[src/rtl/seq_multiplier.sv]
// Iterative shift-add multiplier, WIDTH x WIDTH -> 2*WIDTH, signed/unsigned per operation.
// Optional build macro SEQ_MULT_EARLY_EXIT_EN ends CALC as soon as the remaining multiplier bits are zero.
module seq_multiplier #(
  parameter int WIDTH = 12
) (
  input  logic                 clk,
  input  logic                 rst,
  input  logic                 in_valid,
  output logic                 in_ready,
  input  logic [WIDTH-1:0]     a,
  input  logic [WIDTH-1:0]     b,
  input  logic                 is_signed,
  output logic                 out_valid,
  input  logic                 out_ready,
  output logic [2*WIDTH-1:0]   c,
  output logic                 busy
);

  localparam int CW = $clog2(WIDTH + 1);

  typedef enum logic [1:0] {IDLE, CALC, FIX, DONE} state_t;

  state_t               state_q, state_d;
  logic [WIDTH-1:0]     mcand_q, mcand_d;
  logic [WIDTH-1:0]     mplier_q, mplier_d;
  logic [2*WIDTH:0]     acc_q, acc_d;
  logic [CW-1:0]        cnt_q, cnt_d;
  logic                 sign_q, sign_d;
  logic [2*WIDTH-1:0]   c_q, c_d;

  logic [WIDTH-1:0]     a_abs, b_abs;
  logic [WIDTH:0]       upper;
  logic [2*WIDTH:0]     acc_shift;
  logic [WIDTH-1:0]     mplier_shift;
  logic [CW-1:0]        cnt_inc;

  // Magnitudes stay unsigned in WIDTH bits, so |-2^(WIDTH-1)| = 2^(WIDTH-1) is exact.
  assign a_abs = (is_signed && a[WIDTH-1]) ? (~a + WIDTH'(1)) : a;
  assign b_abs = (is_signed && b[WIDTH-1]) ? (~b + WIDTH'(1)) : b;

  assign upper        = mplier_q[0] ? (acc_q[2*WIDTH:WIDTH] + {1'b0, mcand_q}) : acc_q[2*WIDTH:WIDTH];
  assign acc_shift    = {upper, acc_q[WIDTH-1:0]} >> 1;
  assign mplier_shift = mplier_q >> 1;
  assign cnt_inc      = cnt_q + CW'(1);

  always_comb begin
    // NOTE: every _d gets its hold value first so no branch can leave it unassigned (no latches).
    state_d  = state_q;
    mcand_d  = mcand_q;
    mplier_d = mplier_q;
    acc_d    = acc_q;
    cnt_d    = cnt_q;
    sign_d   = sign_q;
    c_d      = c_q;

    unique case (state_q)
      IDLE: begin
        if (in_valid) begin
          mcand_d  = a_abs;
          mplier_d = b_abs;
          sign_d   = is_signed & (a[WIDTH-1] ^ b[WIDTH-1]);
          acc_d    = '0;
          cnt_d    = '0;
          state_d  = CALC;
        end
      end
      CALC: begin
        acc_d    = acc_shift;
        mplier_d = mplier_shift;
        cnt_d    = cnt_inc;
        if (cnt_q == CW'(WIDTH - 1)) begin
          state_d = FIX;
        end
`ifdef SEQ_MULT_EARLY_EXIT_EN
        else if (mplier_shift == '0) begin
          // Apply the right shifts the skipped iterations would have performed.
          acc_d   = acc_shift >> (CW'(WIDTH) - cnt_inc);
          state_d = FIX;
        end
`endif
      end
      FIX: begin
        c_d     = sign_q ? (~acc_q[2*WIDTH-1:0] + (2*WIDTH)'(1)) : acc_q[2*WIDTH-1:0];
        state_d = DONE;
      end
      DONE: begin
        if (out_ready) begin
          state_d = IDLE;
        end
      end
      default: state_d = IDLE;
    endcase
  end

  always_ff @(posedge clk) begin
    // NOTE: non-blocking assignments so every flop samples the pre-edge values of the others.
    if (rst) begin
      state_q  <= IDLE;
      mcand_q  <= '0;
      mplier_q <= '0;
      acc_q    <= '0;
      cnt_q    <= '0;
      sign_q   <= 1'b0;
      c_q      <= '0;
    end else begin
      state_q  <= state_d;
      mcand_q  <= mcand_d;
      mplier_q <= mplier_d;
      acc_q    <= acc_d;
      cnt_q    <= cnt_d;
      sign_q   <= sign_d;
      c_q      <= c_d;
    end
  end

  assign in_ready  = (state_q == IDLE);
  assign out_valid = (state_q == DONE);
  assign busy      = (state_q != IDLE);
  assign c         = c_q;

endmodule

[config.mk]
export PLATFORM = asap7
export DESIGN_NAME = seq_multiplier
export DESIGN_NICKNAME = d
export VERILOG_FILES = /design/src/rtl/seq_multiplier.sv
export SDC_FILE = /design/constraint.sdc
export NUM_CORES = 1
export LEC_CHECK = 0
export ABC_AREA = 1
export BUFFER_PORTS_ARGS = -buffer_cell BUFx4_ASAP7_75t_R
export CAP_MARGIN = 40
export CELL_PAD_IN_SITES_DETAIL_PLACEMENT = 1
export CELL_PAD_IN_SITES_GLOBAL_PLACEMENT = 1
export CORE_MARGIN = 2
export CORE_UTILIZATION = 47
export CORNER = BC
export DETAILED_ROUTE_END_ITERATION = 10
export HOLD_SLACK_MARGIN = 12.0
export PLACE_DENSITY_LB_ADDON = 0.1
export SYNTH_ARGS = -nofsm -noshare
export SYNTH_HDL_FRONTEND = slang
export SYNTH_SLANG_ARGS = --single-unit
[constraint.sdc]
# times in ps, capacitances in fF
create_clock -name clk -period 220 [get_ports clk]
set_clock_uncertainty 10 [all_clocks]
set_input_delay 44 -clock clk [delete_from_list [all_inputs] [get_ports clk]]
set_output_delay 44 -clock clk [all_outputs]
set_load 3 [all_outputs]
==> run summary, run 1 <==
outcome -> completed
FMAX -> 4670 MHz
critical path class -> reg2reg
Hold Path Stages -> 4
fin crit period -> 214 ps
max incr delay on CP -> 43 ps
post-DP HPWL -> 1.24 mm
Vias per Instance -> 6.74
drt pass-1 iters -> 3
fin crit share -> 97.4%
VDD IR max -> 6290 uV
vias in the first global route -> 5315
compound-gate portion of the synthesized area -> 33.0%
CTS buffer count -> 9
PD cells -> 17700 nW/um^2
hold_ws -> 15.0 ps
Initial DRC Count -> 84
Worst setup EP type -> register
Crit Path Max Fanout -> 3
fillers -> 1188
clock root buffer -> BUFx4
WL M3 -> 784 microns
M4 WL -> 108 microns
Clock Latency Late Sink -> 49 ps
post-synth top area cell -> DFFHQNx1
Core Area -> 164 sq um
synth top area cells -> DFFHQNx1 (29%), AOI21x1 (10%), XOR2x2 (7.9%)
max-cap violations -> 0
full die area -> 289 sq um
Initial Util -> 48.5%
antenna cells -> 0
M2 WL -> 687 microns
top_reg_cell synth -> DFFHQNx1
Req. time, crit path -> 245 ps
first-pass GRT wire length -> 2.65 mm
most used cell, CP -> OAI21x1
syn_area_per_cell -> 0.120 sq um
I/O pin cnt -> 56
fraction of layout cells with a size suffix above 1 -> 37.2%
r2r worst-path depth -> 10
leakage -> 0.0613 uW
mapped cell area -> 79.5 sq um
Arr. time, crit path -> 239 ps
Crit-path slowest cell -> DFFHQNx1
Die Wd -> 17.0 microns
Hold Vio Cnt, Final -> 0
Netlist cell types -> 39
Synth Instances -> 664
simple-gate portion of the synthesized area -> 17.4%
#FFs+latches synth -> 79
FP Rows -> 47
max layer used -> M5
Die H -> 17.0 microns
syn_nets -> 694
main combinational cell family by area after synthesis -> compound AO/OA/AOI/OAI gates
Post-synth top cells -> INVx1 (94), DFFHQNx1 (79), AO21x1 (70)
aggregate routed wire length -> 1.62 mm
synth warn -> 1
Max Slew Vio Count -> 0
DR DRC count -> 0
TritonCTS clock tree -> built
RePlAce Congestion -> 0.570
gr usage total -> 6.95%
largest net degree at the start of global routing -> 35
global route total overflow -> 0
Port Buffers -> 55
H-tree levels -> 3
top cell type's share of synthesized area -> 29.0%
top-count cell post-synth -> INVx1
worst-path cell chain -> NOR2x1 -> INVx2 -> FAx1 -> INVx1 -> NOR3x1 -> OAI21x1 -> OAI21x1 -> XOR2x2 -> OAI21x1 -> AOI21x1
endpoints failing setup -> 0
Worst slew margin -> 76.5%
Worst-path clk slew -> 20 ps
Antenna Violating Nets Remaining -> 0
XOR/XNOR share of the synthesized area -> 10.1%
final setup TNS -> 0 ps
Hold WC Path Type -> in2reg
Least-Margin Pin Slew -> 75.2 ps
average wire per standard cell -> 1.95 microns
Final nets -> 759
ys async rst share -> 0%
via count -> 5584
multi-input combinational cell area -> 48.5 sq um
area growth from synthesis to layout -> 14.1%
crit path launch type -> register
post-synthesis sequential area ratio -> 29.0%
Clock Path Buffers -> 2
synthesized-area fraction occupied by adder cells -> 0.587%
FF/Latch Area -> 23.1 sq um
clock sink count -> 79
## layout by cell type (no fill, tap or decap), types with 3 or more instances in the layout
master,instances
DFFHQNx1,78
INVx5,3
BUFx2,10
OA211x2,4
AND3x1,19
XNOR2x2,8
AOI21x1,68
OA21x2,53
AO21x1,70
NAND2x2,3
INVx2,4
BUFx4,64
INVx1,93
OR2x2,7
NAND2x1,22
NAND3x1,3
AND2x2,31
XOR2x2,39
NOR2x2,3
BUFx3,26
AO32x1,13
OAI21x1,37
NOR2x1,46
## kinds of logic after synthesis
group                    Yosys count
AO/OA/AOI/OAI                    248
XOR/XNOR                          50
adder cells (fa/ha/maj)            3
buffers and inverters            140
flip-flops                        79
AND/OR/NAND/NOR                  144
## final cells by class
type / count / area share, %
well taps: 94 / 3.02
clock buffers: 13 / 2.36
clock inverters: 3 / 0.547
multi-input cells: 445 / 53.5
flip-flops and latches: 79 / 25.4
repair buffers: 94 / 10.1
inverters: 100 / 5.07
## layer usage
layer  global-route usage [%]  vias to the layer above
M2                       15.7                     3089
M4                       1.98                       26
M3                       14.0                      176
M6                          0                        0
M1                          -                     2293
M7                          0                        -
M5                       1.98                        0
## report_power, final
part	leakage [uW]	internal (uW)	total, uW	switching [uW]
Sequential	0.0130	599	634	34.1
Combinational	0.0462	226	483	256
Clock	0.00214	270	484	214
Total	0.0613	1100	1600	504
## worst max-delay path: cells and delay by family (launching register included)
family | cells | cell delay [ps]
adders and majority gates | 1 | 18
DFF | 1 | 43
buffers and inverters | 2 | 23
xor gates and xnor gates | 1 | 25
and+or+nand+nor | 2 | 33
AOI/OAI and AO/OA | 4 | 47
## stage by stage
stage	utilization, %	cell area (sq um)	setup slack (ps)	cells	power, uW
floorplan	-	79.5	10.7	664	1050
CTS	55.2	90.4	2.04	826	1610
global placement	53.1	86.9	9.28	799	1130
global route	55.3	90.6	-2.23	828	1650
finish	55.3	90.6	5.65	828	1600
detailed placement	53.1	86.9	5.29	799	1130
## registers in the layout, indices dropped and copies added (netlist names)
signal    cells
mplier_q     12
c            24
acc_q        24
sign_q        1
cnt_q         4
mcand_q      12
state_q       2
## path summary, 6_finish.rpt
check	from	endpoint	slack (ps)
worst min-delay path	b[11]	mplier_q[11]	15
worst max-delay path	mcand_q[0]	acc_q[19]	6
worst min register to register	c[16]	c[16]	35
worst max register to register	mcand_q[0]	acc_q[19]	6
## timing repair
item	4_1_cts	5_1_grt
setup endpoints to repair	1	5
pin swaps	0	2
gates cloned	0	0
resized for setup	0	3
setup buffers	1	2
hold buffers	10	0
endpoints found under the hold margin	10	0
No activity file was read; power rests on OpenSTA's default activity.
==> inputs of run 2 (changes only) <==
Settings changed: ABC_AREA 1 to unset, CORE_UTILIZATION 47 to 48.
==> run 2 against run 1 <==
Against the previous run:
- sequential power shrank 8.7%
- fmax shrank 0.90%
- synthesized cell count shrank 12%
- final cell count shrank 6.6%
- utilization grew 2.2 points
- routed wire length grew 1.1%
- sequential cell count is the same
- worst hold slack gained 0.45 ps
- global-route usage grew 0.28 points
- combinational power shrank 45%
- highest routed layer unchanged
==> run summary, run 2 <==
RePlAce Congestion -> 0.574
fin crit period -> 216 ps
largest net degree at the start of global routing -> 31
Initial Util -> 49.0%
average wire per standard cell -> 2.12 microns
register share of total power -> 43.7%
Vias per Instance -> 7.27
Crit Path Max Fanout -> 5
Comb pwr share -> 20.2%
Antenna Violating Nets Remaining -> 0
endpoints failing setup -> 0
Worst setup EP type -> register
Clock Latency Late Sink -> 48 ps
full die area -> 276 sq um
post-synthesis sequential area ratio -> 30.2%
FP Rows -> 46
post-synth top area cell -> DFFHQNx1
Port Buffers -> 55
critical path class -> reg2reg
H-tree levels -> 3
Die H -> 16.6 microns
PD cells -> 14800 nW/um^2
post-DP HPWL -> 1.27 mm
clock root buffer -> BUFx4
Internal Power -> 987 uW
Hold Vio Cnt, Final -> 0
Core Area -> 156 sq um
fin cells -> 773
synth warn -> 1
r2r worst-path depth -> 6
aggregate routed wire length -> 1.64 mm
placed cell count -> 749
top-count cell post-synth -> DFFHQNx1
Clock Path Buffers -> 2
Final nets -> 708
Least-Margin Pin Slew -> 83.0 ps
vias in the first global route -> 5466
net switching power -> 339 uW
fraction of layout cells with a size suffix above 1 -> 48.9%
Die Wd -> 16.6 microns
top_reg_cell synth -> DFFHQNx1
CTS buffer count -> 9
Arr. time, crit path -> 242 ps
via count -> 5618
Hold WC Path Type -> in2reg
global route total overflow -> 0
drt pass-1 iters -> 4
gr usage total -> 7.23%
most frequent cells in the layout -> DFFHQNx1 (76), BUFx3 (70), BUFx4 (64)
Clock power frac -> 36.1%
leakage -> 0.0660 uW
top cell type's share of synthesized area -> 30.2%
Max Slew Vio Count -> 0
I/O pin cnt -> 56
Worst-path clk slew -> 19 ps
Req. time, crit path -> 245 ps
switching share of power -> 25.6%
Netlist cell types -> 47
antenna cells -> 0
DR DRC count -> 0
max-cap violations -> 0
dpl cell area -> 86.1 sq um
#FFs+latches synth -> 79
ys async rst share -> 0%
outcome -> completed
Worst slew margin -> 74.1%
clock sink count -> 79
syn_area_per_cell -> 0.131 sq um
TritonCTS clock tree -> built
mapped cell area -> 76.2 sq um
VDD IR max -> 4030 uV
Hold Path Stages -> 2
commonest non-fill, non-tap cell in the layout -> DFFHQNx1
RSZ-0062 raised after global routing -> false
fin crit share -> 98.3%
syn_nets -> 612
crit path launch type -> register
Initial DRC Count -> 104
Post-synth top cells -> DFFHQNx1 (79), INVx1 (45), AO21x1 (41)
area growth from synthesis to layout -> 17.5%
first-pass GRT wire length -> 2.67 mm
synth top area cells -> DFFHQNx1 (30%), XNOR2x2 (6.3%), OA211x2 (5.5%)
FMAX -> 4620 MHz
post-route cell area -> 89.6 sq um
Synth Instances -> 582
## run 2: metrics by stage
step	hold WS [ps]	setup TNS (ps)	power (uW)	worst slack [ps]	utilization [%]
finish	15.5	0	1330	3.70	57.6
CTS	13.1	0	1330	0.0424	57.2
global route	13.1	0	1360	0.366	57.6
detailed placement	35.9	-87.0	863	-10.4	55.4
floorplan	34.0	-50.3	801	-16.1	-
global placement	35.7	-45.4	859	-7.89	55.4
## run 2: cell families (layout without fill, tap and decap cells)
group	Yosys count	after routing	synth area share, %
compound gates	181	181	27.6
fa+ha+maj	6	6	1.13
xor+xnor	54	54	11.5
flops	79	79	30.2
buf+inv	97	196	9.07
simple gates	165	165	20.5
## run 2: final timing paths
kind                  start           end  slack [ps]
setup reg to reg  acc_q[13]     acc_q[20]           4
setup / recovery  acc_q[13]     acc_q[20]           4
hold reg to reg       c[16]         c[16]          36
hold / removal        b[11]  mplier_q[11]          15
## run 2: power groups by stage
stage | combinational (uW) | clock [uW] | sequential (uW)
finish | 268 | 479 | 579
floorplan | 204 | 0 | 596
global route | 279 | 498 | 579
global placement | 260 | 0 | 599
detailed placement | 264 | 0 | 599
CTS | 267 | 481 | 579
## run 2: layer usage
metal  wire length (microns)  global-route usage [%]  up-vias
M4                       127                    2.47       39
M3                       809                    14.7      228
M6                         0                       0        0
M2                       665                    15.8     3112
M1                         -                       -     2239
M5                        32                    1.97        0
M7                         0                       0        -
## run 2: final cells by class
class	instances	area [sq um]
fill	1102	66.0
multi-input combinational	406	46.5
sequential	79	23.1
timing repair buffer	136	12.9
tap	92	2.68
clock buffer	14	2.33
inverter	46	2.03
## run 2: repair_timing
item / CTS / global route
hold endpoints to repair: 5 / 1
gates cloned: 0 / 0
setup buffers: 2 / 3
pin swaps: 6 / 9
hold buffers: 4 / 1
endpoints found under the setup margin: 9 / 10
resized for setup: 4 / 3
## run 2: critical path, cell delays in order, from the launching register on
cell	delay [ps]
DFFHQNx2	53
OA211x2	33
OR3x2	27
OA211x2	31
AND4x1	15
OR4x1	25
AOI21x1	9
